==> config.mk <==
export PLATFORM = ihp-sg13g2
export DESIGN_NAME = weight_bram_sequencer
export DESIGN_NICKNAME = d
export VERILOG_FILES = /design/src/rtl/weight_bram_sequencer.sv
export SDC_FILE = /design/constraint.sdc
export NUM_CORES = 1
export LEC_CHECK = 0
export BUFFER_PORTS_ARGS = -buffer_cell sg13g2_buf_1
export CAP_MARGIN = 0
export CELL_PAD_IN_SITES_DETAIL_PLACEMENT = 0
export CELL_PAD_IN_SITES_GLOBAL_PLACEMENT = 1
export CORE_MARGIN = 17
export CORE_UTILIZATION = 29
export CTS_CLUSTER_DIAMETER = 40
export CTS_CLUSTER_SIZE = 4
export DETAILED_ROUTE_END_ITERATION = 8
export PLACE_DENSITY_LB_ADDON = 0.1
export SYNTH_ARGS = -nofsm -noshare
export SYNTH_HDL_FRONTEND = slang
export SYNTH_SLANG_ARGS = --single-unit
==> constraint.sdc <==
create_clock -name clk -period 2.48 [get_ports clk]
set_input_delay 0.62 -clock clk [delete_from_list [all_inputs] [get_ports clk]]
set_output_delay 0.62 -clock clk [all_outputs]
set_load 0.02 [all_outputs]
==> src/rtl/weight_bram_sequencer.sv <==
// Shares one single-port weight BRAM between a random-write loader and sequential MAC read bursts.
// Optional statistics counters (burst_cnt, stall_cnt) are enabled with `define WEIGHT_SEQ_STATS_EN.
module weight_bram_sequencer #(
    parameter int DEPTH = 28,
    parameter int AW    = 5,
    parameter int DW    = 16
) (
    input  logic          clk,
    input  logic          rst_n,
    input  logic          ld_req,
    input  logic [AW-1:0] ld_addr,
    input  logic [DW-1:0] ld_data,
    output logic          ld_ack,
    output logic          ld_err,
    input  logic          rd_start,
    input  logic          rd_stall,
    output logic          rd_busy,
    output logic          rd_valid,
    output logic [DW-1:0] rd_data,
    output logic [AW-1:0] rd_idx,
    output logic          rd_last,
    output logic [AW-1:0] bram_addr,
    output logic [DW-1:0] bram_di,
    output logic          bram_en,
    output logic          bram_we,
    input  logic [DW-1:0] bram_do
`ifdef WEIGHT_SEQ_STATS_EN
    ,
    output logic [15:0]   burst_cnt,
    output logic [15:0]   stall_cnt
`endif
);

    typedef enum logic [1:0] {
        S_IDLE,
        S_READ,
        S_DRAIN
    } state_t;

    localparam logic [AW-1:0] LAST_IDX = AW'(DEPTH - 1);
    // One extra bit so the range check stays meaningful even when DEPTH == 2**AW.
    localparam logic [AW:0]   DEPTH_W  = (AW + 1)'(DEPTH);

    state_t        state;
    logic [AW-1:0] idx;
    logic          start_pend;

    logic          ld_take;
    logic          ld_addr_bad;
    logic          issue_rd;
    logic          launch;

    assign ld_take     = (state == S_IDLE) && ld_req;
    assign ld_addr_bad = {1'b0, ld_addr} >= DEPTH_W;
    assign issue_rd    = (state == S_READ) && !rd_stall;
    // A pending burst starts from IDLE or directly out of DRAIN, but never ahead of the loader.
    assign launch      = (state != S_READ) && start_pend && !ld_req;

    // NOTE: every output of this block gets a value before any condition, so no latch is inferred.
    always_comb begin
        ld_ack    = ld_take;
        ld_err    = ld_take && ld_addr_bad;
        bram_we   = ld_take && !ld_addr_bad;
        bram_en   = (ld_take && !ld_addr_bad) || issue_rd;
        bram_addr = (state == S_READ) ? idx : ld_addr;
        bram_di   = ld_data;
    end

    assign rd_busy = start_pend || (state != S_IDLE);
    assign rd_data = bram_do;
    assign rd_last = rd_valid && (rd_idx == LAST_IDX);

    // NOTE: sequential state uses non-blocking assignments so every register samples pre-edge values.
    always_ff @(posedge clk) begin
        if (!rst_n) begin
            state      <= S_IDLE;
            idx        <= '0;
            start_pend <= 1'b0;
            rd_valid   <= 1'b0;
            rd_idx     <= '0;
        end else begin
            rd_valid <= issue_rd;
            if (issue_rd) begin
                rd_idx <= idx;
            end

            // A new pulse in the launch cycle is kept as the next pending burst.
            if (rd_start) begin
                start_pend <= 1'b1;
            end else if (launch) begin
                start_pend <= 1'b0;
            end

            case (state)
                S_IDLE: begin
                    if (launch) begin
                        state <= S_READ;
                        idx   <= '0;
                    end
                end
                S_READ: begin
                    if (issue_rd) begin
                        if (idx == LAST_IDX) begin
                            state <= S_DRAIN;
                        end else begin
                            idx <= idx + AW'(1);
                        end
                    end
                end
                S_DRAIN: begin
                    if (launch) begin
                        state <= S_READ;
                        idx   <= '0;
                    end else begin
                        state <= S_IDLE;
                    end
                end
                default: state <= S_IDLE;
            endcase
        end
    end

`ifdef WEIGHT_SEQ_STATS_EN
    always_ff @(posedge clk) begin
        if (!rst_n) begin
            burst_cnt <= '0;
            stall_cnt <= '0;
        end else begin
            // DRAIN is reached only by a burst that issued all DEPTH reads.
            if (state == S_DRAIN) begin
                burst_cnt <= burst_cnt + 16'd1;
            end
            if ((state == S_READ) && rd_stall && (stall_cnt != 16'hFFFF)) begin
                stall_cnt <= stall_cnt + 16'd1;
            end
        end
    end
`endif

endmodule
==> ihp-sg13g2_excerpts/config.mk <==
# Some lines of ihp-sg13g2/config.mk
# A value set with ?= is a default, which the design's own settings replace.
export DONT_USE_CELLS += \
sg13g2_lgcp_1 \
sg13g2_sighold \
sg13g2_slgcp_1 \
sg13g2_dfrbp_2
export IO_PLACER_V ?= Metal2
export IO_PLACER_H ?= Metal3
export CORE_MARGIN ?= 17.5
export PLACE_DENSITY ?= 0.65
export MIN_ROUTING_LAYER    ?= Metal2
export MAX_ROUTING_LAYER    ?= Metal5
==> ihp-sg13g2_excerpts/tech.lef <==
# Some lines of ihp-sg13g2/lef/sg13g2_tech.lef
LAYER Metal1
  TYPE ROUTING ;
  DIRECTION HORIZONTAL ;
  PITCH 0.42 ;
  WIDTH 0.16 ;
END Metal1
LAYER Metal2
  TYPE ROUTING ;
  DIRECTION VERTICAL ;
  PITCH 0.48 ;
  WIDTH 0.20 ;
END Metal2
LAYER Metal3
  TYPE ROUTING ;
  DIRECTION HORIZONTAL ;
  PITCH 0.42 ;
  WIDTH 0.20 ;
END Metal3
LAYER Metal4
  TYPE ROUTING ;
  DIRECTION VERTICAL ;
  PITCH 0.48 ;
  WIDTH 0.20 ;
END Metal4
LAYER Metal5
  TYPE ROUTING ;
  DIRECTION HORIZONTAL ;
  PITCH 0.42 ;
  WIDTH 0.20 ;
END Metal5
# Some lines of ihp-sg13g2/lef/sg13g2_stdcell.lef
SITE CoreSite
  CLASS CORE ;
  SIZE 0.48 BY 3.78 ;
END CoreSite
==> ihp-sg13g2_excerpts/setRC.tcl <==
# Some lines of ihp-sg13g2/setRC.tcl
# Resistance in kohm and capacitance in pF, per um of wire. Final timing uses extracted values instead.
set_layer_rc -layer Metal2 -resistance 2.53519E-03 -capacitance 1.69121E-04
set_layer_rc -layer Metal3 -resistance 1.54329E-03 -capacitance 1.82832E-04
set_layer_rc -layer Metal4 -resistance 6.31424E-04 -capacitance 1.66454E-04
set_layer_rc -layer Metal5 -resistance 6.84051E-04 -capacitance 8.57431E-05
set_wire_rc -signal -resistance 2.07259E-03 -capacitance 1.73072E-04
set_wire_rc -clock -resistance 2.48603E-03 -capacitance 1.44812E-04
==> ihp-sg13g2_excerpts/cells.lib <==
/* An excerpt, not the whole library; the values are those that the flow read. Cells: for some kinds
   of gate, the type with the most instances after synthesis of the first run. Some cells of the
   worst setup path after synthesis of the first run are included. Delay tables are given for some
   arcs of that path, cut to the rows and columns near its slews and loads. Other cells, attributes
   and tables are omitted. */
/* ihp-sg13g2/lib/sg13g2_stdcell_typ_1p20V_25C.lib */
library (sg13g2_stdcell_typ_1p20V_25C) {
  delay_model : table_lookup;
  capacitive_load_unit (1,pf);
  leakage_power_unit : "1pW";
  time_unit : "1ns";
  voltage_unit : "1V";
  nom_temperature : 25;
  nom_voltage : 1.2;
  operating_conditions (sg13g2_stdcell_typ_1p20V_25C) {
    process : 1;
    temperature : 25;
    voltage : 1.2;
  }
  lu_table_template (TIMING_DELAY_7x7ds1) {
    variable_1 : input_net_transition;
    variable_2 : total_output_net_capacitance;
  }
  cell (sg13g2_and2_1) {
    area : 9.072;
    cell_leakage_power : 137.61;
    pin (X) {
      direction : "output";
      function : "(A*B)";
    }
    pin (A) {
      direction : "input";
      capacitance : 0.00254256;
    }
    pin (B) {
      direction : "input";
      capacitance : 0.00253612;
    }
  }
  cell (sg13g2_buf_1) {
    area : 7.2576;
    cell_leakage_power : 110.317;
    pin (X) {
      direction : "output";
      function : "A";
    }
    pin (A) {
      direction : "input";
      capacitance : 0.00226339;
    }
  }
  cell (sg13g2_dfrbpq_1) {
    area : 48.9888;
    cell_leakage_power : 510.516;
    pin (Q) {
      direction : "output";
      function : "IQ";
    }
    pin (CLK) {
      direction : "input";
      capacitance : 0.00276968;
    }
    pin (D) {
      direction : "input";
      capacitance : 0.00141962;
    }
    pin (RESET_B) {
      direction : "input";
      capacitance : 0.00508666;
    }
    ff (IQ,IQN) {
      clear : "RESET_B'";
      clocked_on : "CLK";
      next_state : "D";
    }
  }
  cell (sg13g2_nand2_1) {
    area : 7.2576;
    cell_leakage_power : 81.2456;
    pin (Y) {
      direction : "output";
      function : "!(A*B)";
    }
    pin (A) {
      direction : "input";
      capacitance : 0.00288593;
    }
    pin (B) {
      direction : "input";
      capacitance : 0.00297812;
    }
  }
  cell (sg13g2_nand2b_1) {
    area : 9.072;
    pin (Y) {
      direction : "output";
      function : "!(!A_N*B)";
      timing () {
        related_pin : "A_N";
        timing_sense : positive_unate;
        timing_type : combinational;
        cell_rise (TIMING_DELAY_7x7ds1) {
          index_1 ("0.0966, 0.174, 0.3294");
          index_2 ("0.001, 0.0234");
          values ( \
            "0.0854411, 0.151485", \
            "0.106475, 0.173123", \
            "0.136113, 0.205001" \
          );
        }
      }
    }
    pin (A_N) {
      direction : "input";
      capacitance : 0.00224218;
    }
    pin (B) {
      direction : "input";
      capacitance : 0.00302537;
    }
  }
  cell (sg13g2_nand3_1) {
    area : 9.072;
    pin (Y) {
      direction : "output";
      function : "!(A*B*C)";
      timing () {
        related_pin : "C";
        timing_sense : negative_unate;
        timing_type : combinational;
        cell_rise (TIMING_DELAY_7x7ds1) {
          index_1 ("0.0186, 0.0966");
          index_2 ("0.001, 0.0234, 0.039");
          values ( \
            "0.0313866, 0.0958941, 0.139441", \
            "0.0617536, 0.139592, 0.184045" \
          );
        }
      }
    }
    pin (A) {
      direction : "input";
      capacitance : 0.00287977;
    }
    pin (B) {
      direction : "input";
      capacitance : 0.00300949;
    }
    pin (C) {
      direction : "input";
      capacitance : 0.00297917;
    }
  }
  cell (sg13g2_nor2b_1) {
    area : 9.072;
    pin (Y) {
      direction : "output";
      function : "!(A+!B_N)";
      timing () {
        related_pin : "B_N";
        timing_sense : positive_unate;
        timing_type : combinational;
        cell_rise (TIMING_DELAY_7x7ds1) {
          index_1 ("0.0186, 0.0966");
          index_2 ("0.001, 0.0234");
          values ( \
            "0.0718906, 0.203199", \
            "0.105429, 0.236985" \
          );
        }
      }
    }
    pin (A) {
      direction : "input";
      capacitance : 0.00292348;
    }
    pin (B_N) {
      direction : "input";
      capacitance : 0.00226593;
    }
  }
  cell (sg13g2_o21ai_1) {
    area : 9.072;
    cell_leakage_power : 126.64;
    pin (Y) {
      direction : "output";
      function : "!((A1+A2)*B1)";
    }
    pin (A1) {
      direction : "input";
      capacitance : 0.00337155;
    }
    pin (A2) {
      direction : "input";
      capacitance : 0.0033406;
    }
    pin (B1) {
      direction : "input";
      capacitance : 0.00320963;
    }
  }
}
* Use of the excerpt's cells after synthesis of the first run
Cells by type:
- buf_1 | count 33, total area 239.5 sq um
- dfrbpq_1 | count 14, total area 685.8 sq um
- and2_1 | count 9, total area 81.6 sq um
- o21ai_1 | count 9, total area 81.6 sq um
- nand2_1 | count 9, total area 65.3 sq um
- nor2b_1 | count 4, total area 36.3 sq um
- nand3_1 | count 3, total area 27.2 sq um
- nand2b_1 | count 2, total area 18.1 sq um
- other types (15) | count 42, total area 440.8 sq um
- all cells | count 125, total area 1676.4 sq um

* Worst setup path after synthesis of the first run, arc by arc
No wires, ideal clock.
Launch: path type input to output, input arrival 0.6200 ns
Arc by arc:
- nand3_1 | pins C to Y, transitions fall to rise, slew at the input 0.0000 ns, load 0.0053 pF, cell delay 0.0359 ns, output arrival 0.6559 ns
- nor2b_1 | pins B_N to Y, transitions rise to rise, slew at the input 0.0376 ns, load 0.0223 pF, cell delay 0.2048 ns, output arrival 0.8607 ns
- nand2b_1 | pins A_N to Y, transitions rise to rise, slew at the input 0.2004 ns, load 0.0200 pF, cell delay 0.1684 ns, output arrival 1.0291 ns
End of the path: data arrival time 1.0291 ns, required time 1.8600 ns, setup slack 0.8309 ns

==> results of run 1 <==
[power breakdown]
part           internal, mW  total, mW  switching (mW)
combinational        0.0175     0.0476          0.0301
clock                0.0447     0.0923          0.0474
sequential            0.308      0.310         0.00203
[cells in the final DEF, fill, tap and decap left out, drive strengths merged]
cell type  count
nand2         10
a22oi          2
tiehi         14
mux2           8
a21oi          6
nor4           3
dfrbpq        14
o21ai          9
nand2b         2
nand3          3
nor2b          5
buf           33
nor2           7
inv            7
nor3           3
and2           9
or2            1
nand4          1
[per-stage QoR]
| step | setup WS [ns] | hold WS (ns) | std cells | instance area [um2] | power [mW] |
|---|---|---|---|---|---|
| floorplan | 0.8309 | 0.2999 | 138 | 1771 | 0.3716 |
| global placement | 0.7241 | 0.3444 | 134 | 1740 | 0.3629 |
| detailed placement | 0.7122 | 0.3454 | 134 | 1740 | 0.3628 |
| CTS | 0.7156 | 0.3602 | 137 | 1784 | 0.4565 |
| global route | 0.6520 | 0.3900 | 137 | 1784 | 0.4695 |
| finish | 0.7292 | 0.3532 | 137 | 1784 | 0.4498 |
[state kept, by name, indices dropped and copies added (netlist names)]
| signal | cells |
|---|---|
| state | 2 |
| rd_valid | 1 |
| rd_idx | 5 |
| start_pend | 1 |
| idx | 5 |
[kinds of logic (layout without fill, tap and decap cells)]
| group | Yosys count | in the layout | share of synthesized area |
|---|---|---|---|
| other | 1 | 14 | 0.004329 |
| AND/OR/NAND/NOR | 44 | 44 | 0.2349 |
| buffers and inverters | 41 | 40 | 0.1710 |
| AO/OA/AOI/OAI | 17 | 17 | 0.09411 |
| multiplexers | 8 | 8 | 0.08658 |
| flip-flops | 14 | 14 | 0.4091 |
[per-layer routing]
metal,global-route usage,up-vias,routed length [um]
Metal4,0.005146,0,55
Metal5,0,-,0
Metal2,0.09382,328,1601
Metal1,-,398,-
Metal3,0.06243,26,1558
[worst min path at each step]
stage,from,to,slack [ns]
final,idx[0],idx[0],0.35
after global routing,idx[0],idx[0],0.39
after CTS,idx[0],idx[0],0.36
after detailed placement,idx[0],idx[0],0.35
after global placement,idx[0],idx[0],0.34
after floorplan,idx[0],idx[0],0.30
[layout make-up]
type / instances / area share
Multi-Input combinational cell: 69 / 0.3906
Sequential cell: 14 / 0.3845
Timing Repair Buffer: 30 / 0.1221
Tie cell: 14 / 0.05697
Clock buffer: 3 / 0.02441
Inverter: 7 / 0.02136
==> results_dict.tcl, run 1 <==
set metrics [dict create \
    outcome "finished clean" \
    period_needed_ns 1.751 \
    finalSetupViolCount 0 \
    tap_cells 0 \
    initial_utilization 0.3098 \
    drc 0 \
    yosysTopAreaCell "dfrbpq_1" \
    drt_pre_antenna_iters 4 \
    rows 19 \
    yosysUniqueCellTypes 23 \
    rr_worst_depth 6 \
    die_area_mm2 0.01211 \
    syn_avg_cell_area_um2 13.41 \
    htreeDepth 1 \
    hold_depth 1 \
    crit_top_cell "buf_1" \
    wl_per_cell_um 23.47 \
    yosysMostFrequentCell "buf_1" \
    multiInputGateArea_um2 696.7 \
    final_max_slew_viol_count 0 \
    powerDensity_mw_per_mm2 252.2 \
    r2r-start "state[0]" \
    cp_data_required_time_ns 1.86 \
    slew_headroom 0.9247 \
    hold_class "reg2reg" \
    yosys-top-cells-count "buf_1 (33), dfrbpq_1 (14), and2_1 (9), nand2_1 (9), o21ai_1 (9)" \
    rsz0062_at_grt "no" \
    crit_fanout 6 \
    cp_top_family "buffers and inverters" \
    gp_congestion 0.4956 \
    fill_cells 373 \
    final_nets 181 \
    hold_viol 0 \
    fmax_mhz 571.2 \
    cts.path.max_buffers 2 \
    synth_seq_area_share 0.4091 \
    drive_above_1_share 0.05109 \
    slowest_delay_ns 0.14 \
    utilization 0.3295 \
    rr_endpoint "idx[3]" \
    startpoint "rd_stall" \
    die_y_um 110.0 \
    via_count 752 \
    cts_setup_buffers 0 \
    synth_area_leaders "dfrbpq_1 (41%), buf_1 (14%), mux2_1 (8.7%)" \
    cts.hold.buffers_added 0 \
    ios 91 \
    hpwl_um 2649 \
    grt_pass1_vias 822 \
    diodes 0 \
    grt_max_degree 9 \
    cap_violations 0 \
    syn_area_mm2 0.001677 \
    netlist.area_leader.share 0.4091 \
    tightest_slew_ns 0.1887 \
    cts.sinks 14 \
    drv_fanout 0 \
    fin_crit_sh 0.7060 \
    regToRegSetupSlack_ns 1.38 \
    crit_type "in2out" \
    viasPerCell 5.489 \
    path_depth 5 \
    skew_ns 0.004700 \
    core_mm2 0.005412 \
    crit_chain "buf_1, inv_1, nand2_2, nand2b_1, buf_1" \
    finalSetupTns_ns 0 \
    cts_buffers 3 \
    die_w_um 110.0 \
    end_kind "primary output" \
    grt_pass1_wl_um 5277 \
    synthToLayoutAreaGrowth_pct 6.386 \
    cts.repair.resized 0 \
    leakage_nw 229.7 \
    critical_path_buf_inv_count 3 \
    cp-start-kind "primary input" \
    grt.total_usage 0.03920 \
    synth_seq_cells 14 \
    synthCells 125 \
    initialDrtViolationCount 59 \
    detail-route-antenna-nets 0 \
    synth_ff_type "dfrbpq_1" \
    slowest_stage "nand2_2" \
    critPathArrivalTime_ns 1.13 \
    synth_warnings 1 \
    cts_tree "done" \
    clkTransAtPathRegs_ns 0.05 \
    register_area_um2 685.8 \
    irDropWorstVdd_mv 0.9334 \
    antenna_found_initial 0 \
    io_buffers 26 \
    endpoint "bram_en" \
    wl_um 3215 \
    clk_latency_ns 0.18 \
    root_buffer "buf_4" \
    grt_overflow 0 \
]
Note: power is estimated with default switching activity, not from simulation.
==> inputs of run 2 (changes only) <==
--- a/config.mk
+++ b/config.mk
@@ -5,12 +5,13 @@
 export SDC_FILE = /design/constraint.sdc
 export NUM_CORES = 1
 export LEC_CHECK = 0
+export ABC_AREA = 1
 export BUFFER_PORTS_ARGS = -buffer_cell sg13g2_buf_1
 export CAP_MARGIN = 0
 export CELL_PAD_IN_SITES_DETAIL_PLACEMENT = 0
 export CELL_PAD_IN_SITES_GLOBAL_PLACEMENT = 1
 export CORE_MARGIN = 17
-export CORE_UTILIZATION = 29
+export CORE_UTILIZATION = 27
 export CTS_CLUSTER_DIAMETER = 40
 export CTS_CLUSTER_SIZE = 4
 export DETAILED_ROUTE_END_ITERATION = 8
==> constraint.sdc (replaced) <==
create_clock -name clk -period 1.8 [get_ports clk]
set_input_delay 0.45 -clock clk [delete_from_list [all_inputs] [get_ports clk]]
set_output_delay 0.45 -clock clk [all_outputs]
set_load 0.02 [all_outputs]
==> run 2 against run 1 <==
Net effect: clock power increased by 40%; critical endpoint is now bram_addr[1]; worst hold slack got worse by 0.029 ns; sequential share of layout area decreased by 0.19 points; cell area increased by 0.51%; highest routed layer unchanged; combinational power increased by 54%; first-iteration DRC count decreased by 66%; routed wire length increased by 10%; synthesized cell count increased by 13%; final cell count increased by 11%; count of clock-buffer cells in the layout unchanged; largest cell class is now registers.
==> results_dict.tcl, run 2 <==
set metrics [dict create \
    yosysUniqueCellTypes 20 \
    rsz0062_at_grt "no" \
    via_count 816 \
    crit_type "reg2out" \
    io_buffers 26 \
    syn_avg_cell_area_um2 12.01 \
    slowest_delay_ns 0.23 \
    r2r-start "state[0]" \
    slew_headroom 0.9248 \
    fin_crit_sh 0.8561 \
    die_area_mm2 0.01281 \
    core_mm2 0.005951 \
    outcome "finished clean" \
    grt.total_usage 0.04065 \
    p_comb_frac 0.116 \
    cts.hold.buffers_added 0 \
    die_w_um 113.2 \
    largestRegisters "idx x5, rd_idx x5, state x2" \
    fill_cells 435 \
    htreeDepth 1 \
    crit_chain "inv_2, nor2_2, buf_1, nor2_1, a21oi_1, buf_1" \
    regToRegSetupSlack_ns 0.59 \
    synth_seq_cells 14 \
    initialDrtViolationCount 20 \
    synth_mux_area_frac 0 \
    rows 20 \
    hold_class "reg2reg" \
    cts_setup_buffers 0 \
    final_cell_mix "buf_1 (28), nor2_1 (18), inv_1 (17), dfrbpq_1 (14), tiehi (14)" \
    synth_seq_area_share 0.4051 \
    drive_above_1_share 0.05921 \
    end_kind "primary output" \
    synthCells 141 \
    layout.cells.most_common "buf_1" \
    yosysMostFrequentCell "buf_1" \
    ios 91 \
    finalSetupTns_ns 0 \
    synth_comb_area_leader "simple AND/OR/NAND/NOR gates" \
    synth_area_leaders "dfrbpq_1 (41%), buf_1 (14%), nor2_1 (7.7%)" \
    hold_viol 0 \
    cp_top_family "buffers and inverters" \
    leakage_nw 258.2 \
    rr_worst_depth 7 \
    gp_congestion 0.4386 \
    synthToLayoutAreaGrowth_pct 5.895 \
    skew_ns 0.004680 \
    viasPerCell 5.368 \
    drv_fanout 0 \
    critical_path_buf_inv_count 3 \
    yosys.area_share.simple 0.2840 \
    clkTransAtPathRegs_ns 0.05 \
    startpoint "state[0]" \
    rr_endpoint "idx[2]" \
    drt_pre_antenna_iters 4 \
    grt_pass1_wl_um 5752 \
    p_clk_frac 0.203 \
    final_max_slew_viol_count 0 \
    clk_latency_ns 0.18 \
    cts.sinks 14 \
    path_depth 6 \
    wl_um 3537 \
    irDropWorstVdd_mv 0.8263 \
    cp_data_required_time_ns 1.35 \
    yosysTopAreaCell "dfrbpq_1" \
    grt_pass1_vias 901 \
    slowest_stage "buf_1" \
    cap_violations 0 \
    netlist.area_leader.share 0.4051 \
    crit_top_cell "buf_1" \
    diodes 0 \
    register_area_um2 685.8 \
    powerDensity_mw_per_mm2 354.2 \
    endpoint "bram_addr[1]" \
    cts_buffers 3 \
    cp-start-kind "flip-flop" \
    tightest_slew_ns 0.1886 \
    fmax_mhz 649.0 \
    p_total_mw 0.6350 \
    root_buffer "buf_4" \
    period_needed_ns 1.541 \
    hpwl_um 2943 \
    finalSetupViolCount 0 \
    antenna_found_initial 0 \
    power.switching_mw 0.1219 \
    synth_warnings 1 \
    grt_overflow 0 \
    tap_cells 0 \
    wl_per_cell_um 23.27 \
    final_nets 196 \
    synth_compound_area_frac 0.09218 \
    crit_fanout 8 \
    initial_utilization 0.2845 \
    grt_max_degree 9 \
    cts.path.max_buffers 2 \
    holdCritStartpoint "rd_idx[1]" \
    detail-route-antenna-nets 0 \
    yosys-top-cells-count "buf_1 (32), nor2_1 (18), inv_1 (17)" \
    cts.repair.resized 0 \
    synthXorXnorAreaFrac 0.008574 \
    p_sw_frac 0.1920 \
    synth_ff_type "dfrbpq_1" \
    die_y_um 113.2 \
    drc 0 \
    critPathArrivalTime_ns 1.09 \
    cts_tree "done" \
    syn_area_mm2 0.001693 \
    multiInputGateArea_um2 651.4 \
    p_int_mw 0.5129 \
    seqPwrFrac 0.681 \
]
-- run 2: cell types whose count changed in the layout (fill, tap and decap cells not counted), sizes merged, moves of 5 or more --
cell / before / now
inv: 7 / 19
nand2: 10 / 15
nand3: 3 / 10
and2: 9 / 0
mux2: 8 / 0
nor2: 7 / 19
-- run 2: worst min path at each step --
stage	to	cells after the start
global route	rd_idx[3]	2
detailed placement	rd_idx[3]	2
finish	rd_idx[1]	2
floorplan	state[1]	1
CTS	rd_idx[3]	2
global placement	start_pend	2
-- run 2: cell families after synthesis --
logic type,after synthesis
XOR/XNOR,1
AND/OR/NAND/NOR,57
buffers and inverters,52
other,1
AO/OA/AOI/OAI,16
flip-flops,14
-- run 2: per-layer routing --
metal	routed length (um)	track usage
Metal5	0	0
Metal3	1661	0.06535
Metal4	45	0.003017
Metal2	1830	0.09842
-- run 2: layout make-up --
| cell class | instances | area share |
|---|---|---|
| sequential | 14 | 0.3826 |
| multi-input combinational | 74 | 0.3634 |
| timing repair buffer | 28 | 0.1134 |
| inverter | 19 | 0.05972 |
| tie | 14 | 0.05668 |
| clock buffer | 3 | 0.02429 |
-- run 2: power groups by stage --
stage          registers, mW  clock network (mW)  logic (mW)
6_report               0.432               0.129      0.0735
5_1_grt                0.432               0.151      0.0854
4_1_cts                0.432               0.139      0.0752
3_5_place_dp           0.439                   0      0.0750
3_3_place_gp           0.439                   0      0.0755
2_1_floorplan          0.439                   0      0.0834
-- run 2: worst reg2reg max path, stage by stage (launching register included) --
cell	delay, ns
dfrbpq_1	0.22
inv_2	0.06
nor2_2	0.14
buf_1	0.23
nand3_1	0.20
nand2_2	0.09
nor2b_1	0.05
nor3_1	0.10
-- run 2: metrics by stage --
| stage | utilization | instance area, um2 | worst slack (ns) | instances | hold slack, ns |
|---|---|---|---|---|---|
| after floorplan | - | 1787 | 0.2910 | 154 | 0.2757 |
| after global placement | 0.2939 | 1749 | 0.3851 | 149 | 0.3081 |
| after detailed placement | 0.2939 | 1749 | 0.3690 | 149 | 0.3101 |
| after CTS | 0.3012 | 1793 | 0.2386 | 152 | 0.3257 |
| after global routing | 0.3012 | 1793 | 0.1269 | 152 | 0.3472 |
| final | 0.3012 | 1793 | 0.2591 | 152 | 0.3245 |
